### src/rtl/cache_line_xfer.sv
// Line-transfer engine: moves whole cache lines between the data RAM and the bus
// as single Avalon bursts (writeback: RAM -> bus, refill: bus -> RAM).
module cache_line_xfer #(
  parameter int unsigned LINE_WORDS = 8,
  parameter int unsigned IDX_W      = 3,
  parameter int unsigned BC_W       = 4
) (
  input  logic              clk,
  input  logic              rest,
  input  logic              req_valid,
  input  logic              req_write,
  input  logic [31:0]       req_addr,
  output logic              req_ready,
  output logic              busy,
  output logic              done,
  output logic [IDX_W-1:0]  ram_addr,
  output logic              ram_rd,
  input  logic [31:0]       ram_rdata,
  output logic              ram_wr,
  output logic [31:0]       ram_wdata,
  output logic [31:0]       m_address,
  output logic [3:0]        m_byteEnable,
  output logic              m_read,
  output logic              m_write,
  output logic [31:0]       m_writeData,
  input  logic              m_waitRequest,
  output logic              m_beginBurstTransfer,
  output logic [BC_W-1:0]   m_burstCount,
  input  logic [31:0]       m_readData,
  input  logic              m_readDataValid
);

  typedef enum logic [2:0] {
    StIdle,
    StWbLoad,
    StWbBurst,
    StRfCmd,
    StRfData,
    StDone
  } state_t;

  localparam logic [IDX_W:0]  Words = (IDX_W + 1)'(LINE_WORDS);
  localparam logic [IDX_W:0]  Last  = (IDX_W + 1)'(LINE_WORDS - 1);
  localparam logic [IDX_W:0]  One   = (IDX_W + 1)'(1);
  localparam logic [BC_W-1:0] Bc    = BC_W'(LINE_WORDS);

  state_t           state;
  logic [31:0]      base;
  logic [IDX_W:0]   beat;
  logic [IDX_W:0]   idx;
  logic [IDX_W-1:0] rd_addr;
  logic [31:0]      line_buf [LINE_WORDS];

  logic [31:0]      aligned_addr;
  logic [IDX_W:0]   nidx;
  logic [IDX_W:0]   nbeat;
  logic [IDX_W-1:0] prev_idx;
  logic             rf_beat_wr;
  logic             unused_addr_bits;

  assign aligned_addr     = {req_addr[31:IDX_W+2], {(IDX_W + 2){1'b0}}};
  assign unused_addr_bits = ^req_addr[IDX_W+1:0];
  assign nidx             = idx + One;
  assign nbeat            = beat + One;
  assign prev_idx         = idx[IDX_W-1:0] - IDX_W'(1);

  // Refill data goes straight from the bus into the RAM in the beat's own cycle.
  assign rf_beat_wr = (state == StRfData) && m_readDataValid;
  assign ram_wr     = rf_beat_wr;
  assign ram_wdata  = rf_beat_wr ? m_readData : 32'h0;
  assign ram_addr   = rf_beat_wr ? beat[IDX_W-1:0] : rd_addr;

  // Read data lags its strobe by one cycle, so idx=k captures word k-1.
  always_ff @(posedge clk) begin
    if (state == StWbLoad && idx != '0) begin
      line_buf[prev_idx] <= ram_rdata;
    end
  end

  always_ff @(posedge clk) begin
    if (rest) begin
      state                <= StIdle;
      base                 <= 32'h0;
      beat                 <= '0;
      idx                  <= '0;
      rd_addr              <= '0;
      req_ready            <= 1'b1;
      busy                 <= 1'b0;
      done                 <= 1'b0;
      ram_rd               <= 1'b0;
      m_address            <= 32'h0;
      m_byteEnable         <= 4'h0;
      m_read               <= 1'b0;
      m_write              <= 1'b0;
      m_writeData          <= 32'h0;
      m_beginBurstTransfer <= 1'b0;
      m_burstCount         <= '0;
    end else begin
      done <= 1'b0;
      case (state)
        StIdle: begin
          if (req_valid) begin
            base      <= aligned_addr;
            beat      <= '0;
            idx       <= '0;
            req_ready <= 1'b0;
            busy      <= 1'b1;
            if (req_write) begin
              state   <= StWbLoad;
              ram_rd  <= 1'b1;
              rd_addr <= '0;
            end else begin
              state                <= StRfCmd;
              m_read               <= 1'b1;
              m_address            <= aligned_addr;
              m_burstCount         <= Bc;
              m_byteEnable         <= 4'hF;
              m_beginBurstTransfer <= 1'b1;
            end
          end
        end

        StWbLoad: begin
          if (idx == Words) begin
            // Final word lands in line_buf this edge; word 0 has long been stable.
            state                <= StWbBurst;
            m_write              <= 1'b1;
            m_address            <= base;
            m_burstCount         <= Bc;
            m_byteEnable         <= 4'hF;
            m_beginBurstTransfer <= 1'b1;
            m_writeData          <= line_buf[0];
          end else begin
            idx <= nidx;
            if (nidx == Words) begin
              ram_rd  <= 1'b0;
              rd_addr <= '0;
            end else begin
              ram_rd  <= 1'b1;
              rd_addr <= nidx[IDX_W-1:0];
            end
          end
        end

        StWbBurst: begin
          if (!m_waitRequest) begin
            if (beat == Last) begin
              state                <= StDone;
              done                 <= 1'b1;
              m_write              <= 1'b0;
              m_address            <= 32'h0;
              m_burstCount         <= '0;
              m_byteEnable         <= 4'h0;
              m_beginBurstTransfer <= 1'b0;
              m_writeData          <= 32'h0;
            end else begin
              beat                 <= nbeat;
              m_writeData          <= line_buf[nbeat[IDX_W-1:0]];
              m_beginBurstTransfer <= 1'b0;
            end
          end
        end

        StRfCmd: begin
          if (!m_waitRequest) begin
            state                <= StRfData;
            m_read               <= 1'b0;
            m_address            <= 32'h0;
            m_burstCount         <= '0;
            m_byteEnable         <= 4'h0;
            m_beginBurstTransfer <= 1'b0;
          end
        end

        StRfData: begin
          if (m_readDataValid) begin
            beat <= nbeat;
            if (beat == Last) begin
              state <= StDone;
              done  <= 1'b1;
            end
          end
        end

        StDone: begin
          state     <= StIdle;
          req_ready <= 1'b1;
          busy      <= 1'b0;
        end

        default: begin
          state     <= StIdle;
          req_ready <= 1'b1;
          busy      <= 1'b0;
        end
      endcase
    end
  end

endmodule

### config.mk
export PLATFORM = asap7
export DESIGN_NAME = cache_line_xfer
export DESIGN_NICKNAME = d
export VERILOG_FILES = /design/src/rtl/cache_line_xfer.sv
export SDC_FILE = /design/constraint.sdc
export NUM_CORES = 1
export LEC_CHECK = 0
export BUFFER_PORTS_ARGS = -buffer_cell BUFx4_ASAP7_75t_R
export CAP_MARGIN = 20
export CORE_MARGIN = 0.5
export CORE_UTILIZATION = 53
export CORNER = BC
export DETAILED_ROUTE_END_ITERATION = 10
export GPL_TIMING_DRIVEN = 0
export PLACE_DENSITY = 0.75
export SETUP_SLACK_MARGIN = 5.0
export SYNTH_ARGS = -nofsm -noshare
export SYNTH_HDL_FRONTEND = slang
export SYNTH_SLANG_ARGS = --single-unit
### constraint.sdc
# times in ps, capacitances in fF
create_clock -name clk -period 200 [get_ports clk]
set_clock_uncertainty 15 [all_clocks]
set_input_delay 20 -clock clk [delete_from_list [all_inputs] [get_ports clk]]
set_output_delay 20 -clock clk [all_outputs]
set_load 5 [all_outputs]
==> results of run 1 <==
-- worst max-delay path, cell delays in order, from the launching register on --
cell	delay (ps)
DFFHQNx2	44
BUFx6f	15
BUFx3	14
BUFx12f	13
NAND2x2	9
OR3x1	24
OR3x1	23
BUFx6f	18
BUFx3	17
BUFx4f	15
NAND2x1	8
OA21x2	16
-- where the power goes --
part	switching (mW)	internal, mW
clock network	0.985	0.947
logic	2.27	2.53
registers	0.351	3.76
total	3.61	7.24
-- what timing repair did --
item                                   in CTS  in global routing
setup buffers                              50                 35
endpoints found under the hold margin     342                  7
resized for setup                         248                 78
gates cloned                               18                  9
hold buffers                              244                  4
setup endpoints to repair                 390                403
pin swaps                                  62                 19
-- cell families after synthesis --
logic type	synth area share (%)
xor+xnor	0.199
simple gates	17.8
compound gates	30.3
other cells	0.0181
flops	43.9
buf+inv	7.81
-- worst paths after layout --
path	startpoint	to	slack, ps
worst min-delay path	ram_rdata[22]	line_buf[5][22]	2
worst max register to register	state[2]	line_buf[3][25]	-48
worst min register to register	m_writeData[27]	m_writeData[27]	28
worst max-delay path	state[2]	line_buf[3][25]	-48
-- registers in the layout, summed over array words and instances, names as in the netlist --
signal / count
line_buf: 256
ram_rd: 1
m_byteEnable: 1
m_beginBurstTransfer: 1
m_address: 27
m_read: 1
rd_addr: 3
req_ready: 1
m_write: 1
idx: 4
busy: 1
m_writeData: 32
done: 1
state: 3
base: 27
beat: 4
-- per-stage QoR --
stage               instance area, um^2  std cells  hold WS (ps)
floorplan                           247       1828          7.96
global placement                    273       2186          27.5
detailed placement                  273       2186          27.7
CTS                                 311       2529         0.324
global route                        319       2574         0.135
finish                              319       2574          1.62
-- synthesized netlist by cell type (2+ instances only) --
cell type  instances  area (um^2)
OAI22x1           20         2.92
AO222x2            9         1.57
INVx1            129         5.64
BUFx6f             8         1.17
OAI21x1           10         1.17
DFFHQNx1         364          106
BUFx4f             2        0.233
AND4x1            17         1.74
XNOR2x2            2        0.321
AO32x1            31         3.62
AO221x1           16         2.33
AND2x2            66         5.77
AOI221x1          16         3.27
AO21x1           270         23.6
BUFx2            120         8.75
BUFx3             34         2.97
OA21x2           150         15.3
NAND2x1          103         9.01
AOI21x1            7        0.816
AOI211x1          12         2.10
AO211x2            2        0.467
OA211x2          108         12.6
OR3x1             55         4.81
NOR2x1           201         17.6
OR2x2             25         2.19
INVx2              2        0.117
OR4x1              2        0.204
OA22x2            24         3.50
AND3x1            10        0.875
-- area by class of cell --
class	count	area share (%)
Multi-Input combinational cell	1162	37.6
Sequential cell	364	33.3
Timing Repair Buffer	558	16.6
Buffer	163	6.84
Clock buffer	27	2.11
Inverter	131	1.87
Tap cell	156	1.42
Clock inverter	5	0.151
Tie cell	8	0.110
-- layout by cell type, fill, tap and decap left out, drive strengths merged --
cell    count
OA21      150
OAI21      10
INV       136
NAND2     104
AO222       9
OAI22      20
NOR3        2
NOR2      202
AO32       31
XOR2        1
AND4       17
AOI221     16
OR2        25
TIELO       8
AND3       10
AO21      270
DFFHQN    364
AO221      16
OR3        55
OA211     108
AOI21       7
XNOR2       2
AND2       66
BUF       748
AO211       2
AND5        1
OA22       24
OR4         2
AOI211     12
-- per-layer routing --
| layer | GRT usage, % | vias to the layer above | routed length [um] | share of wire, % |
|---|---|---|---|---|
| M3 | 33.7 | 1786 | 3380 | 48 |
| M2 | 38.4 | 10900 | 2420 | 35 |
| M6 | 0 | 2 | 9 | 0.13 |
| M1 | - | 7442 | - | - |
| M4 | 4.07 | 176 | 1030 | 15 |
| M7 | 0.0224 | - | 1 | 0.014 |
| M5 | 2.16 | 6 | 145 | 2.1 |
==> results.txt, run 1 <==
----------------------------------------------------
[STA]
  Period utilisation layout ... 124%
  Setup violation total in the final timing report ... 389
  Maximum clock frequency ... about 4000 MHz
  Slew HR ... 81.3%
  RSZ-0062 raised after global routing ... true
  Total Negative Setup Slacks ... -9393 ps
  Slew at the pin closest to its max-slew limit ... 59.9 ps
  Min Clock Period, post-route ... 248 ps
  Final hold vios ... 0
  Final worst-path setup slack ... -48.2 ps
  Max-slew violation count ... 0

[Drt]
  Vias per cell ... 7.88
  Wire length per cell ... around 2.7 um
  Final wirelength ... 6.98 mm
  Starting DRT DRC Count ... 451
  Vias after detailed routing ... ~20k
  Antenna Nets Post-Route ... 0
  Number of detailed-route iterations in the first pass ... 4
  Number of design rule violations left after detail routing ... 0

[Worst setup path]
  Worst-path maximum fanout ... 8
  Number of cells on the worst reg-to-reg path ... 11
  Critical path arrival ... 291 ps
  Critical Setup Path Class ... reg -> reg
  Required time worst endpoint ... 242 ps
  Startpoint class of the critical path ... flop
  Sort of element at the end of the critical path ... flop

[Clocking]
  Clock transition time at the flip-flop clock pins of the worst setup and hold paths ... 18 ps
  Buffers from clock root to sink, at most ... 3
  Inserted Clock Buffers ... 19
  CTS tree ... done
  Clock sink total ... 364
  Total number of H-tree levels ... 1
  Insertion delay to the later sink of the worst-skew pair ... 69 ps
  Cell at the root of the clock tree ... BUFx8

[Layout]
  Area of the multi-input gates ... 120 um^2
  Final core utilization ... a little under three quarters
  Signed area change from the synthesized netlist to the final layout ... 32.0%
  Share of post-route cells with drive strength above 1 ... around half
  Number of diodes ... 0
  Nets ... 2509
  Storage element area ... 106 um^2
  Total of fill cells in the finished design ... ~2.1k

[Floorplanning]
  Horizontal die dimension ... 22.4 um
  Initial standard-cell utilization of the core ... a little over half
  Die Span Y ... 22.4 um
  IO Count ... ~220
  Area of the die ... 500 um^2
  Standard-cell rows ... just under 80
  Core Box Area ... 448 um^2

[Yosys]
  Most frequently used flop master after synthesis ... DFFHQNx1
  Async set-reset flop share out of synthesis ... 0%
  Gate count of the mapped netlist ... 1821
  Post-synthesis register bit count ... 364
  Mean post-synth cell area ... 0.133 um^2
  Sequential-to-total area share from yosys stat ... 43.9%
  Synth Warn # ... 1
  Netlist area before placement ... 242 um^2
  Number of different library cells in the post-synthesis netlist ... 35

[Hold path]
  Hold Path Stages ... 5
  Worst hold path class ... in -> reg

[Global route]
  Maximum number of pins on one net before global-route repair ... 27
  First-pass GRT wire length ... 10.2 mm
  Total global routing overflow ... 0
  Via count of the first global-routing pass ... 18.1k
  Combined global-route utilization of all metal layers ... 16.1%

[Run]
  Max capacitance violation total ... 0

[Power]
  Total power divided by cell area ... about 34000 nW/um^2
  Worst vdd rail ir drop ... 28.6 mV
  Power, Total ... approximately 11 mW
  Leakage Power ... 243 nW

[Outcome]
  Outcome ... finished with violations
  Violations in the final reports ... negative setup slack

[Placement]
  Final HPWL DP ... ~4.5 mm
  Weighted congestion at the end of routability-driven global placement ... 0.603
  Worst-case setup slack after placement ... -57.0 ps
  Count of input and output buffers ... approximately 200

----------------------------------------------------
No activity file was read; power rests on OpenSTA's default activity.
==> run 2: changes to the inputs <==
--- a/config.mk
+++ b/config.mk
@@ -7,7 +7,7 @@
 export LEC_CHECK = 0
 export BUFFER_PORTS_ARGS = -buffer_cell BUFx4_ASAP7_75t_R
 export CAP_MARGIN = 20
-export CORE_MARGIN = 0.5
+export CORE_MARGIN = 2
 export CORE_UTILIZATION = 53
 export CORNER = BC
 export DETAILED_ROUTE_END_ITERATION = 10
==> run 2 against run 1 <==
Against the previous run:
- the run still ends with negative setup slack unresolved
- critical path depth fell by 4
- routed wire length increased by 8.4%
- non-clock buffer count grew 24
- register-to-register slack about the same
- cell area rose by 4.3%
- largest power group unchanged
- critical path type is now reg -> out
- hold slack better by 1.1 ps
- via count is 1.9% higher
- combinational power about the same
- maximum frequency shrank 2.0%
- die area is 29% higher
- sequential power is 1% higher
- power up 3.6%
==> results.txt, run 2 (synthesized netlist as in run 1, its figures left out) <==
----------------------------------------------------
[Power]
  Logic pwr share ... 43.0%
  Sequential power share ... about 37%
  Power, Total ... 11.2 mW
  Total power divided by cell area ... 33800 nW/um^2
  Part of the power in the clock network ... 20.0%
  Switching Power ... 3.69 mW
  Leakage Power ... 257 nW
  Worst vdd rail ir drop ... 23.3 mV
  Fraction of power spent switching nets ... 32.8%
  Cell internal pwr ... 7.55 mW

[Drt]
  M3 wire length ... 3.67 mm
  Number of design rule violations left after detail routing ... 0
  Final wirelength ... around 7.6 mm
  Vias after detailed routing ... 20.7k
  Number of detailed-route iterations in the first pass ... 4
  Antenna Nets Post-Route ... 0
  Wl on M2 ... 2.60 mm
  Wire length per cell ... slightly below 3 um
  Vias per cell ... ~7.9
  Sum of M4 wire segment lengths after detailed routing ... 1.05 mm
  Starting DRT DRC Count ... 494

[Clocking]
  Total number of H-tree levels ... 1
  Clock sink total ... 364
  Cell at the root of the clock tree ... BUFx8
  Inserted Clock Buffers ... 20
  Insertion delay to the later sink of the worst-skew pair ... 71 ps
  Buffers from clock root to sink, at most ... 3
  CTS tree ... done
  Clock transition time at the flip-flop clock pins of the worst setup and hold paths ... 19 ps

[Global route]
  Via count of the first global-routing pass ... 17.9k
  First-pass GRT wire length ... 10.3 mm
  Maximum number of pins on one net before global-route repair ... 27
  Combined global-route utilization of all metal layers ... 12.6%
  Total global routing overflow ... 0

[Worst setup path]
  Startpoint class of the critical path ... flop
  Number of cells on the worst reg-to-reg path ... 9
  Worst-path maximum fanout ... 10
  Max stage delay cell, worst path ... DFFHQNx2
  Kind of cell with the highest combined delay on the critical path ... buffers and inverters
  Critical path arrival ... 218 ps
  Sort of element at the end of the critical path ... output pin
  Buf+Inv Stages, Crit Path ... 5
  Cells along the critical path ... BUFx6f -> INVx4 -> AND3x4 -> BUFx6f -> BUFx12f -> AND2x2 -> BUFx6f
  Path length in cells of the critical path ... 7
  Required time worst endpoint ... 165 ps
  Stage delay of the slowest cell on the critical path ... roughly 45 ps
  Critical Setup Path Class ... reg -> out
  Most frequent cell on the critical path ... BUFx6f

[Placement]
  Final HPWL DP ... 4.83 mm
  Instance area after placement ... 273 um^2
  Weighted congestion at the end of routability-driven global placement ... 0.588
  Count of input and output buffers ... 202

[STA]
  RSZ-0062 raised after global routing ... true
  Maximum clock frequency ... 3950 MHz
  Final worst-path setup slack ... -53.4 ps
  Max-slew violation count ... 0
  Final hold vios ... 0
  Setup violation total in the final timing report ... between 300 and 400
  Slew HR ... between 80% and 90%
  Min Clock Period, post-route ... around 250 ps
  Period utilisation layout ... 127%
  Slew at the pin closest to its max-slew limit ... between 50 and 60 ps

[Floorplanning]
  Horizontal die dimension ... 25.4 um
  Area of the die ... 643 um^2
  Initial standard-cell utilization of the core ... between 50% and 60%
  Die Span Y ... roughly 25 um
  Core Box Area ... 448 um^2
  Standard-cell rows ... 78
  IO Count ... 217

[Layout]
  Max FFs per register ... 256
  Share of post-route cells with drive strength above 1 ... 53.5%
  Register bank with the most flops ... line_buf
  Number of diodes ... 0
  Registers with the highest flip-flop counts ... line_buf: 256 flops, m_writeData: 32 flops
  Nets ... around 2.5k
  Signed area change from the synthesized netlist to the final layout ... 37.7%
  Most common cell after layout, fill and taps aside ... DFFHQNx1
  Post-layout instance area ... 333 um^2
  Commonest non-fill, non-tap cells in the layout ... DFFHQNx1 (359), BUFx2 (300), AO21x1 (269), BUFx4 (169), OA21x2 (150)

[Hold path]
  Worst hold path class ... in -> reg
  Hold Path Stages ... 5

[Run]
  Max capacitance violation total ... 0

[Outcome]
  Outcome ... finished with violations
  Violations in the final reports ... negative setup slack

----------------------------------------------------
==> run 2: cell types whose count changed in the layout (fill, tap and decap cells not counted), moves of 3 or more <==
| cell | before | now |
|---|---|---|
| AND2x2 | 57 | 52 |
| AND2x4 | 9 | 15 |
| AND4x1 | 17 | 12 |
| AND4x2 | 0 | 5 |
| BUFx12 | 2 | 5 |
| BUFx12f | 36 | 58 |
| BUFx3 | 85 | 77 |
| BUFx4f | 22 | 19 |
| BUFx6f | 115 | 125 |
| NAND2x1 | 79 | 68 |
| NAND2x2 | 25 | 36 |
| NOR2x1 | 183 | 119 |
| NOR2x2 | 19 | 84 |
==> run 2: metrics by stage <==
step	setup slack [ps]	hold WS (ps)	std cells	TNS [ps]	util (%)
after detailed placement	-48.4	26.9	2186	-7472	60.8
after global routing	-59.5	1.09	2604	-11824	74.3
after CTS	-52.3	0.253	2512	-7561	69.3
after global placement	-48.6	26.6	2186	-7179	60.8
final	-53.4	2.73	2604	-11014	74.3
after floorplan	-20.2	7.96	1828	-1617	-
==> run 2: timing repair <==
item / CTS / global route
gates cloned: 10 / 41
hold buffers: 243 / 1
endpoints found under the hold margin: 342 / 3
endpoints found under the setup margin: 391 / 397
pin swaps: 67 / 59
resized for setup: 216 / 293
setup buffers: 37 / 56
==> run 2: worst register-to-register path, stage delays in order (launching register included) <==
cell	delay [ps]
DFFHQNx2	46
BUFx6f	19
BUFx12f	14
BUFx12f	20
AND2x4	19
BUFx6f	14
AO221x1	23
OA211x2	28
OR3x1	23
AOI221x1	12
==> run 2: metal layers <==
layer	part of all wire, %	global-route usage [%]	vias to the layer above
M4	14	3.44	191
M1	-	-	7501
M7	0	0	-
M2	34	29.3	11200
M6	0.040	0	0
M5	3.3	2.74	4
M3	48	25.5	1732
==> run 2: worst paths after layout <==
path	from	end	slack [ps]
max reg2reg	beat[1]	m_writeData[16]	-47
max	state[2]	ram_wdata[7]	-53
min	ram_rdata[15]	line_buf[0][15]	3
min reg2reg	m_writeData[1]	m_writeData[1]	28
==> run 2: final cells by class <==
type	count	area, um^2
fillers	2024	115
flip-flops and latches	364	106
inverters	131	5.95
plain buffers	161	22.8
multi-input cells	1164	125
tie cells	8	0.350
clock buffers	31	8.60
clock inverters	5	0.700
repair buffers	584	58.4
well taps	156	4.55
==> run 2: power by group through the flow <==
stage	combinational [mW]	sequential, mW	clock (mW)
6_report	4.83	4.16	2.25
2_1_floorplan	3.27	4.18	0
3_5_place_dp	4.07	4.22	0
5_1_grt	4.98	4.18	2.32
4_1_cts	4.50	4.11	2.24
3_3_place_gp	4.04	4.22	0
==> run 3: changes to the inputs <==
--- a/config.mk
+++ b/config.mk
@@ -8,11 +8,13 @@
 export BUFFER_PORTS_ARGS = -buffer_cell BUFx4_ASAP7_75t_R
 export CAP_MARGIN = 20
 export CORE_MARGIN = 2
-export CORE_UTILIZATION = 53
+export CORE_UTILIZATION = 41
 export CORNER = BC
+export CTS_CLUSTER_DIAMETER = 20
 export DETAILED_ROUTE_END_ITERATION = 10
 export GPL_TIMING_DRIVEN = 0
-export PLACE_DENSITY = 0.75
+export MAX_ROUTING_LAYER = M5
+export PLACE_DENSITY = 0.6
 export SETUP_SLACK_MARGIN = 5.0
 export SYNTH_ARGS = -nofsm -noshare
 export SYNTH_HDL_FRONTEND = slang
==> run 3 against run 2 <==
Against the previous run:
- the run still ends with negative setup slack unresolved
- die area increased by 24%
- cell count grew 1.5%
- via count is 4.4% lower
- first-iteration DRC count fell by 17%
- non-clock buffer count is 20 higher
- critical endpoint is now ram_wdata[30]
- largest cell class unchanged
==> results.txt, run 3 (synthesized netlist as in run 1, its figures left out) <==
----------------------------------------------------
[STA]
  Slew at the pin closest to its max-slew limit ... 52.3 ps
  Worst hold-check slack ... ~4 ps
  Final worst-path setup slack ... -56.5 ps
  Total Negative Setup Slacks ... -12313 ps
  Final hold vios ... 0
  Period utilisation layout ... 128%
  Setup violation total in the final timing report ... 402
  Max-slew violation count ... 0
  Slew HR ... between 80% and 90%
  Maximum clock frequency ... 3900 MHz
  Min Clock Period, post-route ... 256 ps
  RSZ-0062 raised after global routing ... true

[Layout]
  Most common cell after layout, fill and taps aside ... DFFHQNx1
  Total of fill cells in the finished design ... 2859
  Area of the multi-input gates ... 127 um^2
  Storage element area ... 106 um^2
  Share of post-route cells with drive strength above 1 ... 55.2%
  Signed area change from the synthesized netlist to the final layout ... 39.8%
  Number of diodes ... 0
  Nets ... roughly 2.6k
  Commonest non-fill, non-tap cells in the layout ... DFFHQNx1 (359), BUFx2 (304), AO21x1 (269), BUFx4 (172), OA21x2 (150)
  Max FFs per register ... 256
  Non-filler cells in the finished layout ... between 2k and 3k
  Registers with the highest flip-flop counts ... line_buf: 256 flops, m_writeData: 32 flops
  Register bank with the most flops ... line_buf

[Worst setup path]
  Reg-to-reg critical path endpoint ... m_writeData[11]
  Startpoint class of the critical path ... flop
  Cells along the critical path ... BUFx6f -> INVx4 -> AND3x4 -> BUFx6f -> BUFx6f -> AND2x4 -> BUFx6f
  Register-to-register setup slack ... -49 ps
  Sort of element at the end of the critical path ... output pin
  R2r startpoint ... beat[1]
  Max stage delay cell, worst path ... DFFHQNx2
  Kind of cell with the highest combined delay on the critical path ... buffers and inverters
  Critical path arrival ... 221 ps
  Stage delay of the slowest cell on the critical path ... approximately 44 ps
  Critical Setup Path Class ... reg -> out
  Buf+Inv Stages, Crit Path ... 5
  Most frequent cell on the critical path ... BUFx6f
  Number of cells on the worst reg-to-reg path ... 10
  Required time worst endpoint ... 165 ps
  Worst-path maximum fanout ... 6

[Global route]
  Total global routing overflow ... 0
  Combined global-route utilization of all metal layers ... 13.4%
  Via count of the first global-routing pass ... 17.6k
  First-pass GRT wire length ... 10.4 mm
  Maximum number of pins on one net before global-route repair ... 26

[Hold path]
  Worst hold path startpoint ... m_waitRequest
  Hold Path End ... m_read
  Worst hold path class ... in -> reg
  Hold Path Stages ... 5

[Drt]
  Starting DRT DRC Count ... 410
  Number of design rule violations left after detail routing ... 0
  Final wirelength ... 7.46 mm
  Wl on M2 ... 2.89 mm
  Vias per cell ... 7.47
  Antenna Nets Post-Route ... 0
  Sum of M4 wire segment lengths after detailed routing ... 812 um
  Number of detailed-route iterations in the first pass ... 4
  M3 wire length ... 3.55 mm
  Vias after detailed routing ... 19.8k
  Wire length per cell ... around 2.8 um

[Power]
  Part of the power in the clock network ... around a fifth
  Sequential power share ... 37.3%
  Worst vdd rail ir drop ... ~12 mV
  Leakage Power ... roughly 260 nW
  Logic pwr share ... 43.0%
  Total power divided by cell area ... between 30000 and 40000 nW/um^2
  Fraction of power spent switching nets ... between 30 and 40%
  Cell internal pwr ... 7.47 mW
  Switching Power ... 3.61 mW

[Placement]
  Final HPWL DP ... between 5 and 6 mm
  Weighted congestion at the end of routability-driven global placement ... between 0.6 and 0.7
  Cell total after placement ... 2208
  Count of input and output buffers ... about 200
  Worst-case setup slack after placement ... -53.2 ps

[Outcome]
  Violations in the final reports ... negative setup slack
  Outcome ... finished with violations

[Run]
  Max capacitance violation total ... 0

[Clocking]
  Insertion delay to the later sink of the worst-skew pair ... 72 ps
  CTS tree ... done
  Clock transition time at the flip-flop clock pins of the worst setup and hold paths ... 15 ps
  Cell at the root of the clock tree ... BUFx8
  Buffers from clock root to sink, at most ... 3
  Inserted Clock Buffers ... 20
  Clock sink total ... around 360
  Total number of H-tree levels ... 1

[Floorplanning]
  Initial standard-cell utilization of the core ... 41.6%
  Core Box Area ... 581 um^2
  IO Count ... 217
  Die Span Y ... 28.3 um
  Area of the die ... about 800 um^2
  Standard-cell rows ... 89
  Horizontal die dimension ... 28.3 um

----------------------------------------------------
==> run 3: cell count changes in the layout (fill, tap and decap cells not counted), moves of 7 or more <==
cell,change
NAND2x1,-38
NAND2x2,+38
NOR2x2,-11
NOR2x1,+10
BUFx12f,+9
BUFx3,+7
==> run 3: final cells by class <==
cell class | instances | area share [%]
Inverter | 131 | 1.76
Buffer | 162 | 6.87
Multi-Input combinational cell | 1162 | 37.5
Tie cell | 8 | 0.104
Clock inverter | 4 | 0.177
Tap cell | 178 | 1.54
Timing Repair Buffer | 603 | 18.2
Sequential cell | 364 | 31.4
Clock buffer | 32 | 2.43
==> run 3: repair_timing <==
| action | 4_1_cts | 5_1_grt |
|---|---|---|
| setup buffers | 50 | 54 |
| cloned | 16 | 34 |
| pin swaps | 81 | 57 |
| gates resized for setup | 236 | 317 |
| hold buffers | 251 | 0 |
| endpoints found under the hold margin | 345 | 0 |
| endpoints found under the setup margin | 394 | 402 |
==> run 3: worst max-delay path by stage <==
stage                        start        endpoint  slack, ps  depth (start not counted)
after floorplan            beat[0]        state[2]        -20                          8
after global placement     beat[1]  m_writeData[5]        -53                          7
after detailed placement   beat[1]  m_writeData[5]        -53                          7
after CTS                 state[1]     ram_addr[1]        -59                          6
after global routing      state[1]     ram_addr[1]        -64                          6
final                     state[2]   ram_wdata[30]        -56                          7
==> run 3: per-stage QoR <==
| stage | area (um^2) | utilization, % | total power, mW |
|---|---|---|---|
| after floorplan | 247 | - | 7.45 |
| after global placement | 273 | 47.0 | 8.29 |
| after detailed placement | 273 | 47.0 | 8.30 |
| after CTS | 314 | 54.0 | 10.8 |
| after global routing | 338 | 58.2 | 11.4 |
| final | 338 | 58.2 | 11.1 |
==> run 3: worst min-delay path: cells and delay by family <==
family | cells | cell delay [ps]
buf+inv | 3 | 45
simple gates | 2 | 38
==> run 3: layer usage <==
metal  track usage, %  up-vias  share of wire, %
M4               2.87      142                11
M2               24.5    10900                39
M6                  -        0                 0
M1                  -     7536                 -
M5               1.82        0               2.8
M7                  -        -                 0
M3               20.9     1173                48
==> run 3: power groups by stage <==
stage	clock, mW	sequential, mW	combinational, mW
final	2.18	4.14	4.77
after global placement	0	4.22	4.07
after global routing	2.26	4.16	4.93
after detailed placement	0	4.22	4.08
after CTS	2.19	4.11	4.55
after floorplan	0	4.18	3.27
